===== config.mk =====
export PLATFORM = asap7
export DESIGN_NAME = fetch_ctrl
export DESIGN_NICKNAME = d
export VERILOG_FILES = /design/src/rtl/fetch_ctrl_pkg.sv /design/src/rtl/fetch_ctrl_hold_buf.sv /design/src/rtl/fetch_ctrl.sv
export SDC_FILE = /design/constraint.sdc
export NUM_CORES = 1
export LEC_CHECK = 0
export ABC_CLOCK_PERIOD_IN_PS = 445
export BUFFER_PORTS_ARGS = -buffer_cell BUFx2_ASAP7_75t_R
export CAP_MARGIN = 10
export CORE_AREA = 1.2 1.2 25.2 20.6
export CORNER = BC
export DETAILED_ROUTE_END_ITERATION = 6
export DIE_AREA = 0 0 26.4 21.8
export PLACE_DENSITY_LB_ADDON = 0.15
export SLEW_MARGIN = 20
export SYNTH_ARGS = -nofsm -noshare
export SYNTH_HDL_FRONTEND = slang
export SYNTH_HIERARCHICAL = 1
export SYNTH_MINIMUM_KEEP_SIZE = 0
export SYNTH_SLANG_ARGS = --single-unit

===== constraint.sdc =====
# times in ps, capacitances in fF
create_clock -name clk -period 445 [get_ports clk]
set_clock_uncertainty 15 [all_clocks]
set_input_delay 44.5 -clock clk [delete_from_list [all_inputs] [get_ports clk]]
set_output_delay 44.5 -clock clk [all_outputs]
set_load 1 [all_outputs]

===== src/rtl/fetch_ctrl_pkg.sv =====
// fetch_ctrl_pkg: shared fetch FSM states, widths, default NOP and target alignment
package fetch_ctrl_pkg;
    localparam int XLEN = 32;
    localparam logic [XLEN-1:0] NOP_INST_DEF = 32'h0000_0013;
    typedef enum logic [1:0] {S_IDLE, S_REQ, S_WAIT, S_HOLD} state_t;
    function automatic logic [XLEN-1:0] word_align(input logic [XLEN-1:0] a);
        return {a[XLEN-1:2], 2'b00};
    endfunction
endpackage


===== src/rtl/fetch_ctrl_hold_buf.sv =====
// fetch_ctrl_hold_buf: one-entry {pc,inst} buffer; ports load_i/clear_i/pc_i/inst_i in, valid_o/pc_o/inst_o out; clear wins over load
module fetch_ctrl_hold_buf
    import fetch_ctrl_pkg::*;
(
    input  logic            clk,
    input  logic            rst,
    input  logic            load_i,
    input  logic            clear_i,
    input  logic [XLEN-1:0] pc_i,
    input  logic [XLEN-1:0] inst_i,
    output logic            valid_o,
    output logic [XLEN-1:0] pc_o,
    output logic [XLEN-1:0] inst_o
);
    logic            valid_q;
    logic [XLEN-1:0] pc_q, inst_q;
    always_ff @(posedge clk) begin
        if (!rst || clear_i) begin
            valid_q <= 1'b0;
            pc_q    <= '0;
            inst_q  <= '0;
        end else if (load_i) begin
            valid_q <= 1'b1;
            pc_q    <= pc_i;
            inst_q  <= inst_i;
        end
    end
    assign valid_o = valid_q;
    assign pc_o    = pc_q;
    assign inst_o  = inst_q;
endmodule


===== src/rtl/fetch_ctrl.sv =====
// fetch_ctrl: PC owner and req/gnt/rvalid IMEM sequencer; redirects (trap>branch) in, imem_req/imem_addr out, {if_valid,if_pc,if_inst} and flush_o to IF/ID
module fetch_ctrl
    import fetch_ctrl_pkg::*;
#(
    parameter logic [XLEN-1:0] RESET_PC = 32'h0000_0000,
    parameter logic [XLEN-1:0] NOP_INST = NOP_INST_DEF
) (
    input  logic            clk,
    input  logic            rst,
    input  logic            trap_ctrl,
    input  logic [XLEN-1:0] trap_addr,
    input  logic            br_ctrl,
    input  logic [XLEN-1:0] br_addr,
    input  logic            pc_stall,
    output logic            imem_req,
    output logic [XLEN-1:0] imem_addr,
    input  logic            imem_gnt,
    input  logic            imem_rvalid,
    input  logic [XLEN-1:0] imem_rdata,
    output logic            if_valid,
    output logic [XLEN-1:0] if_pc,
    output logic [XLEN-1:0] if_inst,
    output logic            flush_o
);
    state_t          state_q, state_d;
    logic [XLEN-1:0] pc_q, pc_d, req_pc_q, req_pc_d, if_pc_q, if_pc_d, if_inst_q, if_inst_d;
    logic            drop_q, drop_d, if_valid_q, if_valid_d, flush_q, flush_d;
    logic            redirect, buf_load, buf_clear, buf_valid;
    logic [XLEN-1:0] target, buf_pc, buf_inst;

    assign redirect = (trap_ctrl | br_ctrl) && state_q != S_IDLE;
    assign target   = word_align(trap_ctrl ? trap_addr : br_addr);

    fetch_ctrl_hold_buf u_buf (
        .clk     (clk),
        .rst     (rst),
        .load_i  (buf_load),
        .clear_i (buf_clear),
        .pc_i    (req_pc_q),
        .inst_i  (imem_rdata),
        .valid_o (buf_valid),
        .pc_o    (buf_pc),
        .inst_o  (buf_inst)
    );

    always_comb begin
        state_d    = state_q;
        pc_d       = pc_q;
        req_pc_d   = req_pc_q;
        drop_d     = drop_q;
        if_valid_d = pc_stall & if_valid_q;
        if_pc_d    = if_pc_q;
        if_inst_d  = if_inst_q;
        flush_d    = redirect;
        buf_load   = 1'b0;
        buf_clear  = 1'b0;
        case (state_q)
            S_IDLE: state_d = S_REQ;
            S_REQ: begin
                if (imem_gnt) begin
                    state_d  = S_WAIT;
                    req_pc_d = pc_q;
                end
            end
            S_WAIT: begin
                if (imem_rvalid) begin
                    // pc already holds the redirect target when a stale response is eaten
                    if (drop_q) begin
                        drop_d  = 1'b0;
                        state_d = S_REQ;
                    end else if (pc_stall) begin
                        buf_load = 1'b1;
                        state_d  = S_HOLD;
                    end else begin
                        if_valid_d = 1'b1;
                        if_pc_d    = req_pc_q;
                        if_inst_d  = imem_rdata;
                        pc_d       = req_pc_q + 32'd4;
                        state_d    = S_REQ;
                    end
                end
            end
            default: begin
                if (!pc_stall && buf_valid) begin
                    if_valid_d = 1'b1;
                    if_pc_d    = buf_pc;
                    if_inst_d  = buf_inst;
                    pc_d       = buf_pc + 32'd4;
                    buf_clear  = 1'b1;
                    state_d    = S_REQ;
                end
            end
        endcase
        // A request already accepted (or still in flight) must have its response dropped
        if (redirect) begin
            pc_d       = target;
            if_valid_d = 1'b0;
            buf_load   = 1'b0;
            buf_clear  = 1'b1;
            state_d    = ((state_q == S_REQ && imem_gnt) || (state_q == S_WAIT && !imem_rvalid)) ? S_WAIT : S_REQ;
            drop_d     = state_d == S_WAIT;
        end
        if (!if_valid_d) if_inst_d = NOP_INST;
    end

    always_ff @(posedge clk) begin
        if (!rst) begin
            state_q    <= S_IDLE;
            pc_q       <= RESET_PC;
            req_pc_q   <= RESET_PC;
            drop_q     <= 1'b0;
            if_valid_q <= 1'b0;
            if_pc_q    <= '0;
            if_inst_q  <= NOP_INST;
            flush_q    <= 1'b0;
        end else begin
            state_q    <= state_d;
            pc_q       <= pc_d;
            req_pc_q   <= req_pc_d;
            drop_q     <= drop_d;
            if_valid_q <= if_valid_d;
            if_pc_q    <= if_pc_d;
            if_inst_q  <= if_inst_d;
            flush_q    <= flush_d;
        end
    end

    assign imem_req  = state_q == S_REQ;
    assign imem_addr = pc_q;
    assign if_valid  = if_valid_q;
    assign if_pc     = if_pc_q;
    assign if_inst   = if_inst_q;
    assign flush_o   = flush_q;
endmodule

* Yosys cells after proc, flatten, opt, wreduce, memory -nomap -nowiden *
Index checks and enable logic that the tools add are counted.

storage, ports and cells
  output and inout port bits = 99
  input port bits = 103
  logic and storage cells = 96
  bits in registers = 198

operators by class
  bitwise gates (word level) = 4
  eq/ne operators = 11
  multiplexer cells = 42
  $add $sub $neg = 2
  reduce and logical (&&, ||, !) cells = 25

operator list
  operator               number
  $mux 32                14
  $pmux 32 s2            3
  $add 32x3->32 const B  2
  $mux 1                 16
  $mux 2                 7
  $reduce_and 5->1       2
  $ne 3x3->1 const B     3
  $reduce_bool 2->1      4
  $ne 2x2->1 const B     3
  $pmux 2 s3             1
  $reduce_and 2->1       3
  $reduce_bool 5->1      1
  $eq 2x2->1 const B     2
  $logic_and 1x1->1      4
  $reduce_or 2->1        2
  $logic_not 1->1        3
  $ne 3x1->1 const B     1
  $reduce_and 3->1       1
  $reduce_bool 3->1      1
  $reduce_or 3->1        1
  $eq 2x1->1 const B     1
  $logic_not 2->1        1
  $logic_or 1x1->1       2
  $ne 2x1->1 const B     1
  4 further kinds        5

* Longest topological paths before layout *
Gate-level depths: netlist of run 1.

  depth in word-level cells = 7
  gate-level depth with buffers = 11
  depth with buffers taken out = 8

* By module *
The synthesis of run 1 kept the hierarchy.

by module, submodules not included
  module               instances  cells each  area an instance (µm²)  seq. area each (µm²)
  fetch_ctrl           1          1001        115.649                 38.783
  fetch_ctrl_hold_buf  1          352         43.550                  18.954

* Worst setup path after synthesis of run 1 *
OpenSTA, ideal clock, no wires.

  kind = flip-flop to flip-flop
  start point = register state_q[0]
  end point = register u_buf.inst_q[10], in the netlist u_buf/inst_o[10]
  setup time = 10.1 ps
  clock period less this slack = 286.5 ps
  setup slack = 158.5 ps
  stages on the path, launching flop included = 12
  path buffers = 7
  arrival time = 261.4 ps
  path through = DFFHQNx1 -> BUFx3 -> BUFx2 -> BUFx2 -> AOI21x1 -> BUFx2 -> BUFx2 -> OR2x2 -> INVx1 -> BUFx2 -> BUFx2 -> OA211x2

between the ends
  longest elaborated chain between the ends = 5
  elaborated cells on any way between the ends = 11

ends and longest elaborated chain
  what                                RTL line                   RTL
  start, declared                     fetch_ctrl.sv:25           state_t state_q, state_d;
  start signal, assigned              fetch_ctrl.sv:117          state_q <= state_d;
  $eq 2x1->1 (tied with other cells)  fetch_ctrl.sv:57           case (state_q)
  $reduce_or 3->1 (no line)           n/a
  $mux 1                              fetch_ctrl.sv:57
  $mux 1 *                            fetch_ctrl.sv:95           if (redirect) begin
  named net buf_clear                 fetch_ctrl.sv:28           logic redirect, buf_load, buf_clear, buf_valid;
  $logic_or 1x1->1 *                  fetch_ctrl_hold_buf.sv:18  if (!rst || clear_i) begin
  end signal, assigned                fetch_ctrl_hold_buf.sv:25  inst_q <= inst_i;
  end, declared                       fetch_ctrl_hold_buf.sv:16  logic [XLEN-1:0] pc_q, inst_q;

Mark *: on every way through the listed nets, which the timed path passes. The rest lies on a longest branch.
A chain may end at the register's enable or synchronous reset.

* Final worst setup path of run 1 *
  start point = register state_q[1]
  end point = register u_buf.pc_q[24], in the netlist u_buf/pc_o[24]

between the ends
  elaborated cells on any way between the ends = 11

RTL lines
  what                                             RTL line                            RTL
  $eq 2x2->1 or $reduce_bool 2->1 (tied branches)  fetch_ctrl.sv:57, fetch_ctrl.sv:31
  $mux 1 or $logic_and 1x1->1 (tied branches)      fetch_ctrl.sv:57, fetch_ctrl.sv:31
  $mux 1 *                                         fetch_ctrl.sv:95
  named net buf_load                               fetch_ctrl.sv:28
  end signal, assigned                             fetch_ctrl_hold_buf.sv:24           pc_q <= pc_i;
  end, declared                                    fetch_ctrl_hold_buf.sv:16

Marks and branches as above.

==> results.md, run 1 <==
Outcome:
- The run finished with clean final reports.

Final layout:
- In the final layout, the multi-input gates occupy 82.8 sq um.
- The number of diodes is 0.
- The sequential cell area in the final layout is 57.8 sq um.
- For this run, the number of standard cells in the final layout without fillers is 1,660.
- The post-route netlist has 44.7% of its cells at a drive strength greater than 1.
- The number of filler cells placed in the layout is 2,357.
- The net count of the finished layout is 1,610.
- The area growth from synthesis to layout is 13.2%.

Clock network:
- The clock latency on the worst-skew pair is 62 ps.
- The buffer depth of the longest clock path is 2.
- The number of clock buffers added by TritonCTS is 17.
- The number of H-tree levels is 4.
- For this design, the sink count on the clock tree is 198.
- Once the clock tree was built, the resizer swapped 0 gates to a different size.
- The clock tree from TritonCTS is built.
- The number of setup buffers added after CTS is 0.
- The cell at the root of the clock tree is BUFx8_ASAP7_75t_R.
- The clock transition at the register clock pins on the worst setup and hold paths after CTS is 11 ps.

Pwr:
- The clock network burns 41.1% of the power.
- The combinational share of power is 17.7%.
- Power comes to 1.78 mW.
- The power dissipated by switching net loads is 0.472 mW.
- Internal power comes to 1.30 mW.
- For this design the ratio of total power to cell area is 9860 nW/um^2.
- The analysis attributes to cell leakage a power of 125 nW.
- Sequential cells account for 41.2% of the total power.
- VDD sags by at most 4020 uV.
- In this run switching power makes up 26.5% of total power.

Logic synthesis:
- The fraction of post-synthesis cell area in the top cell type by area is 36.3%.
- In the synthesized netlist, the cells that appear most often are INVx1_ASAP7_75t_R, DFFHQNx1_ASAP7_75t_R, OA211x2_ASAP7_75t_R, AO21x1_ASAP7_75t_R, AND2x2_ASAP7_75t_R.
- The share of the Yosys chip area taken by registers is 36.3%.
- The synthesized netlist devotes 23.6% of its cell area to simple gates.
- By area, the combinational part of the netlist is dominated by compound AO/OA/AOI/OAI gates.
- The warning count from the yosys run is 33.
- Summing the areas of all xor and xnor instances in the mapped netlist gives 2.12% of the synthesized area.
- The net count after synthesis is 1,456.
- The synthesized netlist devotes 0% of its cell area to adder and majority cells.
- The biggest area consumer among synthesized cells is DFFHQNx1_ASAP7_75t_R.
- The leading cell type by number of instances after synthesis is INVx1_ASAP7_75t_R.
- For this run, the leading register cell type out of synthesis is DFFHQNx1_ASAP7_75t_R.
- After synthesis the netlist holds a flip-flop and latch count of 198.
- Summing the areas of all compound-gate instances in the mapped netlist gives 26.2% of the synthesized area.
- The gate count of the mapped netlist is 1,353.
- Of all flip-flops after synthesis, the portion carrying an async set or reset was 0%.
- The number of distinct library cells after synthesis is 39.
- The synthesized area divided by synthesized cell count is 0.118 sq um.
- The mapped netlist covers 159 sq um.
- After synthesis, the cell types taking the most area are DFFHQNx1_ASAP7_75t_R, OA211x2_ASAP7_75t_R, AO21x1_ASAP7_75t_R.

Critical path:
- The launching instance or port of the critical path is state_q[1].
- The arrival time at the worst endpoint is 407 ps.
- The worst setup path is launched from a register.
- The required time of the critical path is 488 ps.
- By startpoint and endpoint, the worst setup path is classified as reg -> reg.
- The worst register-to-register path begins at state_q[1].
- Of all nets on the critical path, the largest fanout is 69.
- The sort of element at the end of the critical path is a register.

Detailed routing:
- The aggregate routed wire length is 4.46 mm.
- The number of optimization iterations in the first detailed-route pass is 4.
- The remaining number of nets flagged by the antenna check after routing is 0.
- The total via count after detailed routing is 12,600.
- For this run, design rule violations remaining after detail routing come to 0.
- In this run, the number of DRC markers left after iteration 0 of detailed routing was 223.
- The number of vias per cell after detailed routing is 7.56.
- The routed length per placed instance is 2.68 um.

Floorplanning:
- The effective utilization at floorplan is 34.7%.
- The die is 26.4 um wide.
- The height of the die is 21.8 um.
- During I/O placement, the number of pins put on the boundary was 202.
- The area of the placeable core is 459 sq um.
- The row count is 71.
- The floorplan step defined a die boundary enclosing 576 sq um.

Run:
- The count of maximum capacitance violations is 0.

Worst hold path:
- The min-delay analysis places its worst path in the category in -> reg.
- The worst hold path startpoint is imem_rdata[4].

GRT:
- The global route total overflow is 0.
- The via count of the first global-routing pass was 11,000.
- For this run, the total global-route usage over all layers was measured as 9.11%.
- The first global-routing pass estimated 6.50 mm of wire.
- Entering global routing, the biggest net connects 74 pins.

STA:
- At the pin with the least slew margin, the transition time is 147 ps.
- The final critical path time including I/O delays and setup is 364 ps.
- The setup-violating endpoint count in the final report is 0.
- Measured against its own limit, the worst slew margin works out to 53.9%.
- Setup repair after global routing left no endpoint under its margin.
- The maximum achievable frequency is 2750 MHz.
- After layout, the worst path uses 81.9% of the clock period.
- The setup TNS after final layout is 0 ps.
- The count of pins over their slew limit is 0.
- The count of final hold-check violations was 0.

Placed design:
- The count of placed standard cells including taps is 1,599.
- At the end of routability-driven placement, the weighted congestion stood at 0.563.
- The detailed placer's ending HPWL is 2.96 mm.
- The number of I/O port buffers is 197.
## timing repair
action | in CTS | in global routing
setup endpoints to repair | 0 | 0
endpoints found under the hold margin | 31 | 0
hold buffers | 31 | 0
## final timing paths
check                         end  slack [ps]  cells after the start
setup reg to reg   u_buf/pc_o[24]          81                      6
hold / removal    u_buf/inst_o[4]           4                      3
hold reg to reg        if_inst[4]          30                      2
setup / recovery   u_buf/pc_o[24]          81                      6
## final cells by class
| class | instances | share of cell area, % |
|---|---|---|
| Multi-Input combinational cell | 826 | 45.9 |
| Sequential cell | 198 | 32.0 |
| Timing Repair Buffer | 247 | 10.4 |
| Inverter | 217 | 5.31 |
| Clock buffer | 27 | 3.87 |
| Tap cell | 142 | 2.30 |
| Clock inverter | 3 | 0.178 |
## critical path: stages (launching register included)
cell and delay (ps):
DFFHQNx1_ASAP7_75t_R 48, INVx5_ASAP7_75t_R 32, AND2x2_ASAP7_75t_R 54, AND5x2_ASAP7_75t_R 68, BUFx6f_ASAP7_75t_R 37, AND2x2_ASAP7_75t_R 35, OA211x2_ASAP7_75t_R 22
## cell usage in the layout, fill, tap and decap left out, types with 2 or more instances in the layout
cell type	synthesis	final
AND4x1_ASAP7_75t_R	12	12
OR3x1_ASAP7_75t_R	23	23
AO21x1_ASAP7_75t_R	123	123
BUFx3_ASAP7_75t_R	4	12
BUFx4f_ASAP7_75t_R	2	3
AND2x2_ASAP7_75t_R	105	105
AND3x1_ASAP7_75t_R	83	83
OR5x1_ASAP7_75t_R	3	3
NAND2x1_ASAP7_75t_R	48	47
OA22x2_ASAP7_75t_R	5	5
AO221x1_ASAP7_75t_R	5	5
INVx5_ASAP7_75t_R	1	3
BUFx2_ASAP7_75t_R	93	230
OR2x2_ASAP7_75t_R	52	52
AOI21x1_ASAP7_75t_R	16	16
OR4x1_ASAP7_75t_R	15	15
DFFHQNx1_ASAP7_75t_R	198	197
BUFx12_ASAP7_75t_R	0	5
OA211x2_ASAP7_75t_R	186	186
OAI22x1_ASAP7_75t_R	2	2
NOR2x1_ASAP7_75t_R	72	72
AND5x1_ASAP7_75t_R	3	2
XNOR2x2_ASAP7_75t_R	13	13
OA21x2_ASAP7_75t_R	25	25
AOI211x1_ASAP7_75t_R	3	3
OAI21x1_ASAP7_75t_R	12	12
INVx1_ASAP7_75t_R	215	215
BUFx16f_ASAP7_75t_R	0	16
BUFx6f_ASAP7_75t_R	12	7
XOR2x2_ASAP7_75t_R	7	7
AO22x1_ASAP7_75t_R	5	5
## through the flow
| stage | utilization [%] | instance area, sq um | setup slack, ps | hold WS (ps) |
|---|---|---|---|---|
| after global placement | 37.2 | 171 | 99.9 | 29.5 |
| after CTS | 39.3 | 180 | 104 | 0.435 |
| after detailed placement | 37.2 | 171 | 95.3 | 29.7 |
| after global routing | 39.3 | 180 | 62.2 | 0.779 |
| final | 39.3 | 180 | 80.7 | 4.46 |
| after floorplan | - | 159 | 159 | 28.2 |
## per-layer routing
metal	part of all wire (%)	wire, um	up-vias	GRT usage, %
M5	3.2	144	0	2.27
M3	42	1880	637	15.9
M6	0	0	0	0
M2	47	2100	6947	23.5
M1	-	-	4830	-
M4	7.5	334	142	3.22
M7	0	0	-	0
## cells by family (layout without fill, tap and decap cells)
kind of cell	Yosys count	count (layout)
AO/OA/AOI/OAI	385	385
XOR/XNOR	21	21
buffers and inverters	329	494
flip-flops	198	198
AND/OR/NAND/NOR	420	420
## power groups by stage
stage	logic (mW)	clock network (mW)	registers, mW
after floorplan	0.245	0	0.751
after global placement	0.310	0	0.753
after detailed placement	0.309	0	0.753
after CTS	0.317	0.738	0.733
after global routing	0.331	0.757	0.733
final	0.315	0.729	0.732
## sequential cells by signal (all words and copies together) (netlist names), 2 cells and up
signal	flops
state_q	2
imem_addr	32
u_buf/pc_o	32
u_buf/inst_o	32
if_pc	32
req_pc_q	32
if_inst	32
Note: power is estimated with default switching activity, not from simulation.
==> run 2: changes to the inputs <==
- ABC_CLOCK_PERIOD_IN_PS: 445 -> 360
- clock period: 445 -> 360 ps (I/O delays scaled with it)
==> results.md, run 2 (synthesis results as in run 1) <==
Detailed routing:
- The detailed router finished its first iteration with 367 violations.
- The aggregate routed wire length is 4.48 mm.
- The total DRC errors in the routed layout is 0.
- The count of nets left with antenna violations once routing finished came out at 0.
- For this run, the detailed router's first-pass iteration total came to 6.
- The number of vias per cell after detailed routing is 7.47.
- The total via count after detailed routing is 12,700.
- The routed length per placed instance is 2.64 um.

Clock network:
- The clock latency on the worst-skew pair is 64 ps.
- TritonCTS built the clock tree.
- The number of H-tree levels is 4.
- Clock-pin slew was measured on the worst setup and hold paths at 14 ps.
- Buffers inserted during clock tree synthesis total 17.
- CTS placed an instance of BUFx8_ASAP7_75t_R at the clock tree root.
- The buffer depth of the longest clock path is 2.
- Once the clock tree was built, the resizer swapped 0 gates to a different size.
- The number of clock sinks is 198.

Pwr:
- Power spread over the standard cell area amounts to 12,300 nW/um^2.
- The analysis attributes to net switching a power of 0.587 mW.
- The switching share of total power is 26.0%.
- VDD sags by at most 5040 uV.
- The combinational share of power is 17.8%.
- The share of total power dissipated in the clock network is 42.1%.
- Sequential cells account for 40.1% of the total power.
- The internal portion of the total power is 1.67 mW.
- In this run the static leakage power is 128 nW.

Final layout:
- In the final layout, the multi-input gates occupy 82.8 sq um.
- The number of nets in the final layout is 1,647.
- The finished cells cover 184 sq um.
- In the layout the commonest cells are BUFx2_ASAP7_75t_R, INVx1_ASAP7_75t_R, DFFHQNx1_ASAP7_75t_R, OA211x2_ASAP7_75t_R, AO21x1_ASAP7_75t_R.
- Relative to the synthesized area, the layout overhead comes to 15.3%.
- The most common cell after layout, fill and taps aside is BUFx2_ASAP7_75t_R.
- Registers take 57.8 sq um.
- The number of diodes is 0.
- The proportion of layout cells with a drive suffix above 1 is 46.0%.
- After filler insertion, the fill cell instance count of the layout stands at 2,361.

Placed design:
- Input and output buffers added on the ports amount to 197.
- At the end of routability-driven placement, the weighted congestion stood at 0.563.
- In this run the cell area measured after placement is 171 sq um.
- Detailed placement ended at an HPWL of 3.04 mm.

Critical path:
- The beginning of the worst register-to-register path is state_q[0].
- The capturing instance or port of the critical path is imem_addr[28].
- STA classifies the critical path startpoint as a register.
- Among cell families on the critical path, the largest total delay comes from simple AND/OR/NAND/NOR gates.
- The number of cells traversed by the worst register-to-register path is 7.
- The critical path runs through a total of 7 cells.
- The path type of the worst setup path is reg -> reg.
- The critical path contains buffers and inverters numbering 2 combined.
- On the worst path, the slowest cell contributes a delay of 57 ps.
- The worst setup slack for register-to-register paths is 44 ps.
- Walking the worst path, the cells encountered are BUFx6f > NAND2x2 > BUFx3 > AO21x1 > AND5x1 > XOR2x2 > AO22x1.
- The terminus of the critical flop-to-flop path is imem_addr[28].
- The critical path's slowest cell is NAND2x2_ASAP7_75t_R.
- The required time of the critical path is 395 ps.
- The arrival time at the worst endpoint is 351 ps.
- The launching instance or port of the critical path is state_q[0].
- Of all nets on the critical path, the largest fanout is 49.
- The sort of element at the end of the critical path is a register.

STA:
- The setup-violating endpoint count in the final report is 0.
- Setup repair after global routing left no endpoint under its margin.
- The count of final hold-check violations is 0.
- Timing would allow up to 3170 MHz.
- The setup TNS after final layout is 0 ps.
- The actual slew at the worst max-slew pin is 164 ps.
- The count of pins over their slew limit is 0.
- The final clock period utilization by the worst path is 87.7%.
- The final critical path time including I/O delays and setup is 316 ps.
- Measured against its own limit, the worst slew margin works out to 48.7%.

GRT:
- The total overflow left after global routing is 0.
- For this run, the total global-route usage over all layers was measured as 9.19%.
- The via count of the first global-routing pass is 11,200.
- The maximum number of pins on one net before global-route repair is 73.
- The first-pass GRT wire length is 6.59 mm.

Run:
- The count of maximum capacitance violations is 0.

Floorplanning:
- For this configuration, the core starts out at a cell density of 34.7%.
- The die area is 576 sq um.
- Pin placement for this block handled 202 I/O pins.
- The die is 21.8 um tall.
- The die outline width is 26.4 um.
- The area of the placeable core is 459 sq um.
- The row count is 71.

Outcome:
- The flow ran to the end, and the final reports show no timing, DRC or antenna violations.

Worst hold path:
- The path category of the worst min-delay check is in -> reg.
- In this run the most critical hold path is launched from br_addr[4].
[run 2: cell count changes in the layout (fill, tap and decap cells not counted)]
cell / previous run / this run
BUFx24_ASAP7_75t_R: 0 / 2
BUFx6f_ASAP7_75t_R: 7 / 8
BUFx3_ASAP7_75t_R: 12 / 19
BUFx12_ASAP7_75t_R: 5 / 3
INVx5_ASAP7_75t_R: 3 / 1
BUFx4f_ASAP7_75t_R: 3 / 5
BUFx2_ASAP7_75t_R: 230 / 259
INVx3_ASAP7_75t_R: 0 / 1
[run 2: cell type report]
type,count,area share [%]
sequential,198,31.5
clock buffer,29,4.15
tap,142,2.26
clock inverter,2,0.103
multi-input combinational,826,45.1
inverter,217,5.21
timing repair buffer,284,11.7
[run 2: per-stage QoR]
step / worst slack [ps] / power [mW] / instances / util, % / hold WS, ps
final: 44.2 / 2.26 / 1698 / 40.0 / 1.77
after global routing: 39.0 / 2.31 / 1698 / 40.0 / 0.306
after CTS: 56.5 / 2.27 / 1696 / 40.0 / 0.866
after detailed placement: 56.1 / 1.32 / 1607 / 37.4 / 29.6
after global placement: 56.3 / 1.32 / 1607 / 37.4 / 29.6
after floorplan: 73.5 / 1.23 / 1353 / - / 28.2
[run 2: power groups by stage]
stage	registers [mW]	logic [mW]	clock network, mW
5_1_grt	0.906	0.422	0.985
3_5_place_dp	0.931	0.386	0
6_report	0.905	0.401	0.951
2_1_floorplan	0.929	0.303	0
4_1_cts	0.906	0.403	0.959
3_3_place_gp	0.931	0.386	0
[run 2: how the worst min path moves through the flow]
stage	to	slack (ps)	cells past startpoint
2_1_floorplan	if_inst[0]	28	2
3_3_place_gp	if_inst[0]	30	2
3_5_place_dp	if_inst[0]	30	2
4_1_cts	u_buf/inst_o[8]	0.9	4
5_1_grt	u_buf/inst_o[2]	0.3	4
6_report	imem_addr[4]	2	4
[run 2: metal layers]
layer,up-vias,track usage [%],wire [um],share of wire (%)
M4,143,3.26,362,8.1
M3,683,16.1,1910,43
M5,0,2.45,162,3.6
M7,-,0,0,0
M1,4905,-,-,-
M2,6956,23.4,2040,46
M6,0,0,0,0
[run 2: what timing repair did]
action	4_1_cts	5_1_grt
endpoints found under the hold margin	52	2
setup buffers	0	0
hold buffers	58	2
[run 2: worst min-delay path: cells and delay by family]
| kind | cells | cell delay, ps |
|---|---|---|
| simple gates | 1 | 13 |
| buf+inv | 1 | 11 |
| compound gates | 2 | 33 |
